==> src/rtl/vec_iter_ctrl_if.sv <==
// Vector-iteration handshake bundle.
// Purpose : carries the input vector handshake, the result handshake and the
//           per-iteration direction bits between a producer/consumer and
//           vec_iter_ctrl.
// Signals : in_valid/in_ready/in_X/in_Y   input vector channel
//           out_valid/out_ready/out_X/out_Y/sign_seq   result channel
// Modports: master = producer/consumer side, slave = vec_iter_ctrl side.
interface vec_iter_ctrl_if #(
    parameter int unsigned DATA_LENGTH = 13,
    parameter int unsigned NUM_ITER    = 12
);
    logic                          in_valid;
    logic                          in_ready;
    logic signed [DATA_LENGTH-1:0] in_X;
    logic signed [DATA_LENGTH-1:0] in_Y;
    logic                          out_valid;
    logic                          out_ready;
    logic signed [DATA_LENGTH-1:0] out_X;
    logic signed [DATA_LENGTH-1:0] out_Y;
    logic        [NUM_ITER-1:0]    sign_seq;

    modport master (
        output in_valid, in_X, in_Y, out_ready,
        input  in_ready, out_valid, out_X, out_Y, sign_seq
    );

    modport slave (
        input  in_valid, in_X, in_Y, out_ready,
        output in_ready, out_valid, out_X, out_Y, sign_seq
    );
endinterface

==> src/rtl/vec_iter_ctrl.sv <==
// CORDIC vectoring controller.
// Purpose : accepts one (X,Y) vector, rotates it onto the X axis with NUM_ITER
//           micro-rotations (two per clock), and presents the magnitude
//           estimate, residual Y and the direction bit of every micro-rotation.
// Ports   : clk, rst_n (async, active-low)
//           bus (vec_iter_ctrl_if.slave) input/result handshakes and data
// Config  : define VEC_GAIN_COMP_EN to add a one-cycle GAIN state that scales
//           out_X by ~0.607 to cancel the CORDIC gain.
module vec_iter_ctrl #(
    parameter int unsigned DATA_LENGTH = 13,
    parameter int unsigned NUM_ITER    = 12,
    parameter int unsigned CNT_W       = 4
) (
    input  logic           clk,
    input  logic           rst_n,
    vec_iter_ctrl_if.slave bus
);
    localparam int unsigned   DL       = DATA_LENGTH;
    localparam logic [CNT_W-1:0] LAST_CNT = CNT_W'(NUM_ITER - 2);

    typedef enum logic [1:0] {
        ST_IDLE = 2'd0,
        ST_ITER = 2'd1,
        ST_GAIN = 2'd2,
        ST_DONE = 2'd3
    } state_e;

    state_e                 state_q, state_d;
    logic [CNT_W-1:0]       cnt_q, cnt_d;
    logic signed [DL-1:0]   x_q, x_d, y_q, y_d;
    logic [NUM_ITER-1:0]    sgn_q, sgn_d;
    logic signed [DL-1:0]   out_x_q, out_y_q;
    logic [NUM_ITER-1:0]    out_sgn_q;
    logic                   in_ready_q, out_valid_q;
    logic                   load_out;

    // Two chained micro-rotations per cycle, shifts cnt_q and cnt_q+1.
    logic [CNT_W-1:0]       sh1;
    logic                   d0, d1;
    logic signed [DL-1:0]   x1, y1, x2, y2;
    logic [NUM_ITER-1:0]    sgn_iter;

    always_comb begin
        sh1 = cnt_q + CNT_W'(1);
        d0  = x_q[DL-1] ^ y_q[DL-1];
        x1  = d0 ? (x_q - (y_q >>> cnt_q)) : (x_q + (y_q >>> cnt_q));
        y1  = d0 ? (y_q + (x_q >>> cnt_q)) : (y_q - (x_q >>> cnt_q));
        d1  = x1[DL-1] ^ y1[DL-1];
        x2  = d1 ? (x1 - (y1 >>> sh1)) : (x1 + (y1 >>> sh1));
        y2  = d1 ? (y1 + (x1 >>> sh1)) : (y1 - (x1 >>> sh1));
        sgn_iter = sgn_q;
        for (int k = 0; k < int'(NUM_ITER); k++) begin
            if (CNT_W'(k) == cnt_q) sgn_iter[k] = d0;
            if (CNT_W'(k) == sh1)   sgn_iter[k] = d1;
        end
    end

`ifdef VEC_GAIN_COMP_EN
    // K ~= 1/2 + 1/8 - 1/64 - 1/512 ~= 0.607
    logic signed [DL-1:0] gain_x;
    always_comb begin
        gain_x = (x_q >>> 1) + (x_q >>> 3) - (x_q >>> 6) - (x_q >>> 9);
    end
`endif

    // Next-state and datapath control.
    always_comb begin
        state_d  = state_q;
        cnt_d    = cnt_q;
        x_d      = x_q;
        y_d      = y_q;
        sgn_d    = sgn_q;
        load_out = 1'b0;
        unique case (state_q)
            ST_IDLE: begin
                if (bus.in_valid) begin
                    x_d     = bus.in_X;
                    y_d     = bus.in_Y;
                    sgn_d   = '0;
                    cnt_d   = '0;
                    state_d = ST_ITER;
                end
            end
            ST_ITER: begin
                x_d   = x2;
                y_d   = y2;
                sgn_d = sgn_iter;
                cnt_d = cnt_q + CNT_W'(2);
                if (cnt_q == LAST_CNT) begin
`ifdef VEC_GAIN_COMP_EN
                    state_d  = ST_GAIN;
`else
                    state_d  = ST_DONE;
                    load_out = 1'b1;
`endif
                end
            end
`ifdef VEC_GAIN_COMP_EN
            ST_GAIN: begin
                x_d      = gain_x;
                state_d  = ST_DONE;
                load_out = 1'b1;
            end
`endif
            ST_DONE: begin
                if (bus.out_ready) state_d = ST_IDLE;
            end
            default: state_d = ST_IDLE;
        endcase
    end

    // Working state and FSM register.
    always_ff @(posedge clk or negedge rst_n) begin
        if (!rst_n) begin
            state_q <= ST_IDLE;
            cnt_q   <= '0;
            x_q     <= '0;
            y_q     <= '0;
            sgn_q   <= '0;
        end else begin
            state_q <= state_d;
            cnt_q   <= cnt_d;
            x_q     <= x_d;
            y_q     <= y_d;
            sgn_q   <= sgn_d;
        end
    end

    // Result registers only change on entry to DONE so the consumer never
    // sees intermediate iterations.
    always_ff @(posedge clk or negedge rst_n) begin
        if (!rst_n) begin
            out_x_q     <= '0;
            out_y_q     <= '0;
            out_sgn_q   <= '0;
            in_ready_q  <= 1'b1;
            out_valid_q <= 1'b0;
        end else begin
            if (load_out) begin
                out_x_q   <= x_d;
                out_y_q   <= y_d;
                out_sgn_q <= sgn_d;
            end
            in_ready_q  <= (state_d == ST_IDLE);
            out_valid_q <= (state_d == ST_DONE);
        end
    end

    assign bus.in_ready  = in_ready_q;
    assign bus.out_valid = out_valid_q;
    assign bus.out_X     = out_x_q;
    assign bus.out_Y     = out_y_q;
    assign bus.sign_seq  = out_sgn_q;
endmodule

==> src/flat_wrapper.sv <==
// flat-port wrapper written by rule: the top's interface ports become plain ports
module vec_iter_ctrl_flat 
#(
    parameter int unsigned DATA_LENGTH = 13,
    parameter int unsigned NUM_ITER    = 12,
    parameter int unsigned CNT_W       = 4
)
  (clk, rst_n, bus_in_valid, bus_in_X, bus_in_Y, bus_out_ready, bus_in_ready, bus_out_valid, bus_out_X, bus_out_Y, bus_sign_seq);
  vec_iter_ctrl_if #(.DATA_LENGTH(DATA_LENGTH), .NUM_ITER(NUM_ITER)) bus_i ();
  input  logic clk;
  input  logic rst_n;
  input wire logic [$bits(bus_i.in_valid)-1:0] bus_in_valid;
  input wire logic [$bits(bus_i.in_X)-1:0] bus_in_X;
  input wire logic [$bits(bus_i.in_Y)-1:0] bus_in_Y;
  input wire logic [$bits(bus_i.out_ready)-1:0] bus_out_ready;
  output wire logic [$bits(bus_i.in_ready)-1:0] bus_in_ready;
  output wire logic [$bits(bus_i.out_valid)-1:0] bus_out_valid;
  output wire logic [$bits(bus_i.out_X)-1:0] bus_out_X;
  output wire logic [$bits(bus_i.out_Y)-1:0] bus_out_Y;
  output wire logic [$bits(bus_i.sign_seq)-1:0] bus_sign_seq;
  assign bus_i.in_valid = bus_in_valid;
  assign bus_i.in_X = bus_in_X;
  assign bus_i.in_Y = bus_in_Y;
  assign bus_i.out_ready = bus_out_ready;
  assign bus_in_ready = bus_i.in_ready;
  assign bus_out_valid = bus_i.out_valid;
  assign bus_out_X = bus_i.out_X;
  assign bus_out_Y = bus_i.out_Y;
  assign bus_sign_seq = bus_i.sign_seq;
  vec_iter_ctrl #(.DATA_LENGTH(DATA_LENGTH), .NUM_ITER(NUM_ITER), .CNT_W(CNT_W)) u_core (.clk(clk), .rst_n(rst_n), .bus(bus_i));
endmodule
==> config.mk <==
export PLATFORM = asap7
export DESIGN_NAME = vec_iter_ctrl_flat
export DESIGN_NICKNAME = d
export VERILOG_FILES = /design/src/rtl/vec_iter_ctrl_if.sv /design/src/rtl/vec_iter_ctrl.sv /design/src/flat_wrapper.sv
export SDC_FILE = /design/constraint.sdc
export NUM_CORES = 1
export LEC_CHECK = 0
export BUFFER_PORTS_ARGS = -buffer_cell BUFx2_ASAP7_75t_R
export CORE_UTILIZATION = 35
export CORNER = BC
export CTS_BUF_LIST = BUFx4_ASAP7_75t_R BUFx8_ASAP7_75t_R
export DETAILED_ROUTE_END_ITERATION = 10
export SLEW_MARGIN = 20
export SYNTH_ARGS = -nofsm -noshare
export SYNTH_HDL_FRONTEND = slang
export SYNTH_SLANG_ARGS = --single-unit
==> constraint.sdc <==
# times in ps, capacitances in fF
create_clock -name clk -period 1282 [get_ports clk]
set_clock_uncertainty 10 [all_clocks]
set_input_delay 64.1 -clock clk [delete_from_list [all_inputs] [get_ports clk]]
set_output_delay 64.1 -clock clk [all_outputs]
set_load 1 [all_outputs]
==> impl_metrics.json, run 1 <==
{
  "fin_crit_ps": 894,
  "dpl.hpwl_um": 3710,
  "top_usage_layer": "M2",
  "hold_end": "u_core.y_q[9]",
  "timing.rr.start": "u_core.cnt_q[2]",
  "cts_resized": 0,
  "crit_path_end_kind": "flip-flop",
  "min_path_cells": 2,
  "rsz0062_at_grt": "no",
  "ios": 70,
  "stdcell_area_um2": 171,
  "hold_viol": 0,
  "maxSlewHeadroom": 0.271,
  "wl_per_cell_um": 3.16,
  "grtUsagem4": 0.0254,
  "layout_common_cells": "119 x AO21x1, 98 x INVx1, 97 x AND2x2, 93 x XNOR2x2, 83 x OA21x2",
  "clk_pin_slew_ps": 15,
  "holdWs_ps": 25.8,
  "synth_seq_cells": 81,
  "grt_use_m3": 0.201,
  "cts_max_level": 3,
  "route.vias.total": 13500,
  "start_kind": "flip-flop",
  "initial_core_util": 0.354,
  "syn_area_per_cell_um2": 0.126,
  "status": "complete, no violations",
  "die_y_um": 23.5,
  "antenna_cells": 0,
  "setup_viol": 0,
  "synth_area_um2": 162,
  "grt_pass1_vias": 11500,
  "drtIter0Drc": 412,
  "path_class": "reg2reg",
  "crit_family": "simple AND/OR/NAND/NOR gates",
  "cts_sinks": 81,
  "dieArea_um2": 552,
  "layout_commonest_cell": "AO21x1",
  "arrival_ps": 913,
  "cts_tree": "built",
  "cts_setup_buffers": 0,
  "required_ps": 1301,
  "grt_usage": 0.101,
  "first_pass_iters": 6,
  "area_growth_pct": 5.53,
  "hold_class": "in2reg",
  "slew_violations": 0,
  "drc": 0,
  "rows": 79,
  "yosys_warnings": 1,
  "rr_worst_depth": 26,
  "use_m2": 0.242,
  "synth_seq_area_share": 0.190,
  "ant_nets": 0,
  "path_buf_inv": 2,
  "clk_latency_ps": 44,
  "reg2reg_slack_ps": 388,
  "fmax_mhz": 1120,
  "worstMarginPinSlew_ps": 233,
  "grt_max_degree": 78,
  "die_x_um": 23.5,
  "syn_inst": 1285,
  "r2r-end": "u_core.bus.out_Y[11]",
  "wl_um": 4810,
  "cts_buffer_depth": 2,
  "viasPerCell": 8.83,
  "max_stage_delay_ps": 105,
  "min-delay-start": "bus_in_Y[9]",
  "drive_above_1_share": 0.397,
  "fin_nets": 1401,
  "port_buffers": 69,
  "grt_pass1_wl_um": 6900,
  "cap_viol_max_count": 0,
  "hold_buffers": 0,
  "finalSetupTns_ps": 0,
  "place.gp.congestion": 0.653,
  "worstPathMaxFanout": 24,
  "grt_overflow": 0,
  "core_region_area_um2": 457,
  "placed_cell_area_um2": 169,
  "cts_root_buffer": "BUFx8",
  "cts_buffers": 9,
  "critPathSlowestCell": "DFFASRHQNx1",
  "timing.final.crit_share": 0.697,
  "ys_types": 53
}
==> synth_stat cells (all sizes together) <==
library cell  number  share of area
AO32              12         0.0087
BUF               87          0.043
OA31              15          0.020
AO211              7          0.010
OR3               48          0.026
TIEHI              1        0.00027
INV               99          0.027
FA                 8          0.010
MAJ               26          0.021
OR4               20          0.013
OR2               30          0.016
OA22               2         0.0018
NOR3               8         0.0079
AO222             16          0.017
AND3              47          0.026
OA222              4         0.0043
DFFASRHQN         81           0.19
OA21              83          0.052
AO33               2         0.0018
NAND3             14          0.014
XOR2              12          0.012
AOI21             28          0.020
AND2              98          0.053
AOI211            13          0.014
AO22              16          0.013
OAI22              6         0.0054
NAND2             77          0.043
NOR2              39          0.021
AO21             119          0.064
OAI21             27          0.019
XNOR2             98          0.098
AOI22              4         0.0036
AND5               5         0.0047
OA221              3         0.0043
OR5               11         0.0079
AOI221            17          0.021
AO221             29          0.026
AO31              10          0.014
AND4              21          0.013
OA211             42          0.030
==> registers in the layout (all words and copies together) (netlist names) <==
register              cells
u_core.bus.in_ready       1
u_core.bus.out_X         13
u_core.bus.out_Y         13
u_core.bus.out_valid      1
u_core.bus.sign_seq      12
u_core.cnt_q              3
u_core.sgn_q             11
u_core.state_q            1
u_core.x_q               13
u_core.y_q               13
==> metrics by stage <==
step | setup WS, ps | utilization | instances
2_1_floorplan | 510 | - | 1365
3_3_place_gp | 413 | 0.369 | 1510
3_5_place_dp | 403 | 0.369 | 1510
4_1_cts | 398 | 0.373 | 1525
5_1_grt | 363 | 0.373 | 1525
6_report | 388 | 0.373 | 1525
==> kinds of logic after synthesis <==
| group | Yosys count | synth area share |
|---|---|---|
| AO/OA/AOI/OAI | 455 | 0.353 |
| XOR/XNOR | 110 | 0.110 |
| adder cells (fa/ha/maj) | 34 | 0.0312 |
| buffers and inverters | 186 | 0.0694 |
| flip-flops | 81 | 0.190 |
| other | 1 | 0.000270 |
| AND/OR/NAND/NOR | 418 | 0.246 |
==> metal layers <==
layer | share of wire | routed length [µm]
M7 | 0.0046 | 22
M6 | 0.0037 | 18
M2 | 0.38 | 1830
M4 | 0.10 | 491
M5 | 0.023 | 113
M3 | 0.49 | 2340
==> worst max path at each step <==
stage / depth (start not counted) / end / slack (ps) / start
final: 26 / u_core.bus.out_Y[11] / 388 / u_core.cnt_q[2]
after global routing: 26 / u_core.bus.out_Y[11] / 363 / u_core.cnt_q[2]
after CTS: 28 / u_core.bus.out_Y[11] / 398 / u_core.cnt_q[2]
after detailed placement: 28 / u_core.bus.out_Y[11] / 403 / u_core.cnt_q[2]
after global placement: 28 / u_core.bus.out_Y[11] / 413 / u_core.cnt_q[2]
after floorplan: 33 / u_core.bus.out_X[11] / 510 / u_core.y_q[12]
==> layout make-up <==
type	instances	area, µm²
clock inverters	4	0.350
repair buffers	74	5.53
multi-input cells	1017	120
flip-flops and latches	81	30.7
inverters	99	4.34
fillers	2244	287
well taps	158	4.61
tie cells	81	3.54
clock buffers	11	1.85
Power of run 1 is left out: the tool's default activity adds up to more than one toggle a clock period on the data nets, which glitch-free logic cannot reach.
==> run 2: changes to the inputs <==
==> constraint.sdc (replaced) <==
# times in ps, capacitances in fF
create_clock -name clk -period 830 [get_ports clk]
set_clock_uncertainty 10 [all_clocks]
set_input_delay 41.5 -clock clk [delete_from_list [all_inputs] [get_ports clk]]
set_output_delay 41.5 -clock clk [all_outputs]
set_load 1 [all_outputs]
==> run 2 against run 1 <==
  * Hold slack worse by 21 ps
  * Register-to-register slack worse by 330 ps
  * Die area unchanged
  * Critical path depth unchanged
  * First-iteration DRC count down 2.4%
  * Global-route usage up 0.13 points
  * Cell count up 1.4%
  * Sequential share of layout area down 0.18 points
  * Routed wire length up 1.8%
  * Largest cell class unchanged
==> impl_metrics.json, run 2 (synthesis results as in run 1) <==
{
  "status": "complete, no violations",
  "path_class": "reg2reg",
  "port_buffers": 69,
  "dp_slack_ps": 70.0,
  "timing.final.crit_share": 0.936,
  "worstPathMaxFanout": 16,
  "grt_overflow": 0,
  "place.gp.congestion": 0.671,
  "slew_violations": 0,
  "m4_length_um": 480,
  "cts_buffers": 9,
  "hold_viol": 0,
  "wl_um": 4900,
  "required_ps": 847,
  "cts_max_level": 3,
  "grt_max_degree": 47,
  "arrival_ps": 794,
  "fin_crit_ps": 777,
  "max_stage_delay_ps": 62,
  "core_region_area_um2": 457,
  "setup_viol": 0,
  "drc": 0,
  "finalSetupTns_ps": 0,
  "grt_pass1_wl_um": 7050,
  "dpl.hpwl_um": 3850,
  "viasPerCell": 8.90,
  "path_buf_inv": 3,
  "crit_family": "simple AND/OR/NAND/NOR gates",
  "timing.critical_path.mode_cell": "XNOR2x2",
  "wl_m2_um": 1880,
  "cts_root_buffer": "BUFx8",
  "initial_core_util": 0.354,
  "clk_latency_ps": 43,
  "rows": 79,
  "hold_buffers": 0,
  "grt_pass1_vias": 11500,
  "layout_commonest_cell": "AO21x1",
  "layout_common_cells": "119 x AO21x1, 98 x INVx1, 97 x AND2x2, 93 x XNOR2x2, 83 x OA21x2",
  "cts_setup_buffers": 0,
  "first_pass_iters": 4,
  "stdcell_area_um2": 172,
  "fmax_mhz": 1290,
  "dieArea_um2": 552,
  "drtIter0Drc": 402,
  "die_x_um": 23.5,
  "finalWorstSetupSlack_ps": 53.5,
  "drive_above_1_share": 0.406,
  "placed_cell_area_um2": 170,
  "worstMarginPinSlew_ps": 189,
  "die_y_um": 23.5,
  "cts_buffer_depth": 2,
  "area_growth_pct": 6.58,
  "fin_nets": 1422,
  "start_kind": "flip-flop",
  "critPathSlowestCell": "DFFASRHQNx1",
  "crit_path_end_kind": "flip-flop",
  "cts_resized": 0,
  "cts_tree": "built",
  "maxSlewHeadroom": 0.409,
  "grt_usage": 0.102,
  "cts_sinks": 81,
  "hold_class": "in2reg",
  "clk_pin_slew_ps": 14,
  "antenna_cells": 0,
  "route.vias.total": 13800,
  "ios": 70,
  "rsz0062_at_grt": "no",
  "wl_per_cell_um": 3.17,
  "nFillCells": 2253,
  "routed-wl-m3_um": 2380,
  "ant_nets": 0,
  "cap_viol_max_count": 0
}
==> run 2: cell types whose count changed in the layout (fill, tap and decap cells not counted), sizes merged <==
cell,delta
BUF,+20
INV,+1
==> run 2: worst paths after layout <==
kind / from / to / slack [ps] / cells after the start
worst min-delay path: bus_in_Y[9] / u_core.y_q[9] / 4 / 2
worst max register to register: u_core.cnt_q[1] / u_core.bus.out_X[11] / 53 / 26
worst max-delay path: u_core.cnt_q[1] / u_core.bus.out_X[11] / 53 / 26
worst min register to register: u_core.sgn_q[8] / u_core.sgn_q[8] / 34 / 2
min in group asynchronous: rst_n / u_core.bus.out_X[9] / 9 / 1
max in group asynchronous: rst_n / u_core.bus.in_ready / 665 / 2
==> run 2: layout make-up <==
class	count	area (µm²)	area share
tap	158	4.61	0.0267
clock inverter	5	0.379	0.00220
inverter	99	4.34	0.0252
clock buffer	10	1.68	0.00973
timing repair buffer	95	7.36	0.0427
sequential	81	30.7	0.178
multi-input combinational	1017	120	0.695
tie	81	3.54	0.0205
==> run 2: through the flow <==
step	util	hold slack, ps	instances
2_1_floorplan	-	5.71	1365
3_3_place_gp	0.373	34.3	1531
3_5_place_dp	0.373	34.2	1531
4_1_cts	0.377	3.22	1546
5_1_grt	0.377	2.55	1546
6_report	0.377	4.42	1546
==> run 2: routing by layer <==
metal / GRT usage / share of wire / vias to the layer above
M1: - / - / 4794
M2: 0.247 / 0.38 / 7825
M3: 0.205 / 0.48 / 1014
M4: 0.0232 / 0.098 / 121
M5: 0.0239 / 0.033 / 0
M6: 0 / 0 / 0
M7: 0 / 0 / -
==> run 2: worst reg2reg max path: cells and delay by family, from the launching register on <==
| kind | cells | stage delay [ps] |
|---|---|---|
| adder cells (fa/ha/maj) | 4 | 90 |
| buffers and inverters | 3 | 52 |
| AND/OR/NAND/NOR | 8 | 232 |
| flip-flops | 1 | 62 |
| AO/OA/AOI/OAI | 7 | 176 |
| XOR/XNOR | 4 | 138 |
Power of run 2 is left out for the same reason.
==> run 3: changes to the inputs <==
--- a/config.mk
+++ b/config.mk
@@ -6,10 +6,13 @@
 export NUM_CORES = 1
 export LEC_CHECK = 0
 export BUFFER_PORTS_ARGS = -buffer_cell BUFx2_ASAP7_75t_R
-export CORE_UTILIZATION = 35
+export CELL_PAD_IN_SITES_DETAIL_PLACEMENT = 1
+export CELL_PAD_IN_SITES_GLOBAL_PLACEMENT = 2
+export CORE_UTILIZATION = 42
 export CORNER = BC
 export CTS_BUF_LIST = BUFx4_ASAP7_75t_R BUFx8_ASAP7_75t_R
 export DETAILED_ROUTE_END_ITERATION = 10
+export PLACE_DENSITY = 0.91
 export SLEW_MARGIN = 20
 export SYNTH_ARGS = -nofsm -noshare
 export SYNTH_HDL_FRONTEND = slang
==> run 3 against run 2 <==
  * Clock-buffer cell count is the same
  * Die area shrank 15%
  * Sequential share of layout area shrank 0.073 points
  * Hold slack lost 2.1 ps
  * Non-clock buffer count grew 15
  * Via count grew 2.6%
  * Cell count grew 0.13%
  * Design area grew 0.41%
  * Core utilization grew 7.9 points
  * Critical path depth grew 3
  * First-iteration DRC count grew 17%
==> impl_metrics.json, run 3 (synthesis results as in run 1) <==
{
  "ios": 70,
  "grt_pass1_vias": 12200,
  "nFillCells": 2542,
  "cts_resized": 0,
  "timing.critical_path.mode_cell": "XNOR2x2",
  "arrival_ps": 827,
  "cts_setup_buffers": 0,
  "critPathSlowestCell": "DFFASRHQNx1",
  "worstPathMaxFanout": 34,
  "wl_um": 5170,
  "finalSetupTns_ps": 0,
  "route.vias.total": 14100,
  "startpoint": "u_core.cnt_q[2]",
  "r2r-end": "u_core.bus.out_Y[11]",
  "wl_per_cell_um": 3.34,
  "clk_latency_ps": 53,
  "cts_max_level": 3,
  "first_pass_iters": 5,
  "rsz0062_at_grt": "no",
  "cts_tree": "built",
  "dpl.hpwl_um": 4050,
  "worstMarginPinSlew_ps": 232,
  "slew_violations": 0,
  "drive_above_1_share": 0.413,
  "antenna_cells": 0,
  "layout_commonest_cell": "AO21x1",
  "hold_class": "in2reg",
  "required_ps": 860,
  "die_y_um": 21.6,
  "initial_core_util": 0.426,
  "timing.rr.start": "u_core.cnt_q[2]",
  "worstSetupPathDepth": 29,
  "grt_pass1_wl_um": 7450,
  "viasPerCell": 9.12,
  "fmax_mhz": 1250,
  "path_class": "reg2reg",
  "dieArea_um2": 468,
  "rows": 72,
  "reg2reg_slack_ps": 32,
  "stdcell_area_um2": 173,
  "port_buffers": 69,
  "grt_overflow": 0,
  "cap_viol_max_count": 0,
  "crit_family": "compound AO/OA/AOI/OAI gates",
  "place.gp.congestion": 0.662,
  "ant_nets": 0,
  "cts_root_buffer": "BUFx4",
  "hold_viol": 0,
  "critical_path.endpoint": "u_core.bus.out_Y[11]",
  "core_region_area_um2": 380,
  "cts_buffer_depth": 2,
  "drc": 0,
  "rr_worst_depth": 29,
  "timing.final.crit_share": 0.961,
  "setup_viol": 0,
  "clk_pin_slew_ps": 22,
  "fin_crit_ps": 798,
  "path_buf_inv": 1,
  "status": "complete, no violations",
  "drtIter0Drc": 471,
  "area_growth_pct": 7.02,
  "die_x_um": 21.6,
  "fin_nets": 1437,
  "utilization": 0.456,
  "crit_path_end_kind": "flip-flop",
  "start_kind": "flip-flop",
  "cts_buffers": 9,
  "grt_max_degree": 54,
  "placed_cell_area_um2": 170,
  "maxSlewHeadroom": 0.275,
  "layout_common_cells": "119 x AO21x1, 98 x INVx1, 97 x AND2x2, 93 x XNOR2x2, 85 x BUFx2",
  "max_stage_delay_ps": 76,
  "cts_sinks": 81,
  "grt_usage": 0.131
}
## run 3: cell types whose count changed in the layout (fill, tap and decap cells not counted), sizes merged
cell | before | now
BUF | 105 | 120
CKINVDC | 0 | 2
INV | 104 | 103
## run 3: worst min-delay path by stage
stage / startpoint / endpoint / slack, ps / depth (start not counted)
3_3_place_gp: u_core.sgn_q[2] / u_core.sgn_q[2] / 33 / 2
4_1_cts: bus_in_X[8] / u_core.x_q[8] / 1 / 2
5_1_grt: bus_in_X[8] / u_core.x_q[8] / 0.2 / 2
6_report: bus_in_X[8] / u_core.x_q[8] / 2 / 2
3_5_place_dp: u_core.sgn_q[0] / u_core.sgn_q[0] / 34 / 2
2_1_floorplan: rst_n / u_core.bus.in_ready / 6 / 0
## run 3: layer usage
metal | track usage | wire length, µm | vias up
M1 | - | - | 4825
M2 | 0.300 | 1810 | 8020
M3 | 0.273 | 2590 | 1127
M4 | 0.0364 | 632 | 139
M5 | 0.0273 | 140 | 0
M6 | 0 | 0 | 0
M7 | 0 | 0 | -
## run 3: what timing repair did
item / 4_1_cts / 5_1_grt
endpoints found under the setup margin: 0 / 0
hold buffers: 13 / 3
hold endpoints to repair: 35 / 3
## run 3: worst register-to-register path: cells and delay by family (launching register included)
family                   cells  stage delay [ps]
AND/OR/NAND/NOR              9              229
adder cells (fa/ha/maj)      4               88
XOR/XNOR                     3               74
buffers and inverters        1               21
flip-flops                   1               76
AO/OA/AOI/OAI               12              288
## run 3: cell type report
| type | instances | area (µm²) | area share |
|---|---|---|---|
| clock buffers | 10 | 1.02 | 0.00590 |
| clock inverters | 6 | 1.02 | 0.00590 |
| inverters | 99 | 4.34 | 0.0251 |
| multi-input cells | 1017 | 120 | 0.692 |
| flip-flops and latches | 81 | 30.7 | 0.177 |
| well taps | 144 | 4.20 | 0.0243 |
| tie cells | 81 | 3.54 | 0.0205 |
| repair buffers | 110 | 8.50 | 0.0491 |
## run 3: per-stage QoR
| step | instances | hold slack, ps | setup slack, ps |
|---|---|---|---|
| finish | 1548 | 2.31 | 32.5 |
| floorplan | 1365 | 5.71 | 57.6 |
| global placement | 1516 | 33.4 | 58.1 |
| detailed placement | 1516 | 33.7 | 51.2 |
| global route | 1548 | 0.210 | 14.6 |
| CTS | 1545 | 1.29 | 45.3 |
Power of run 3 is left out for the same reason.
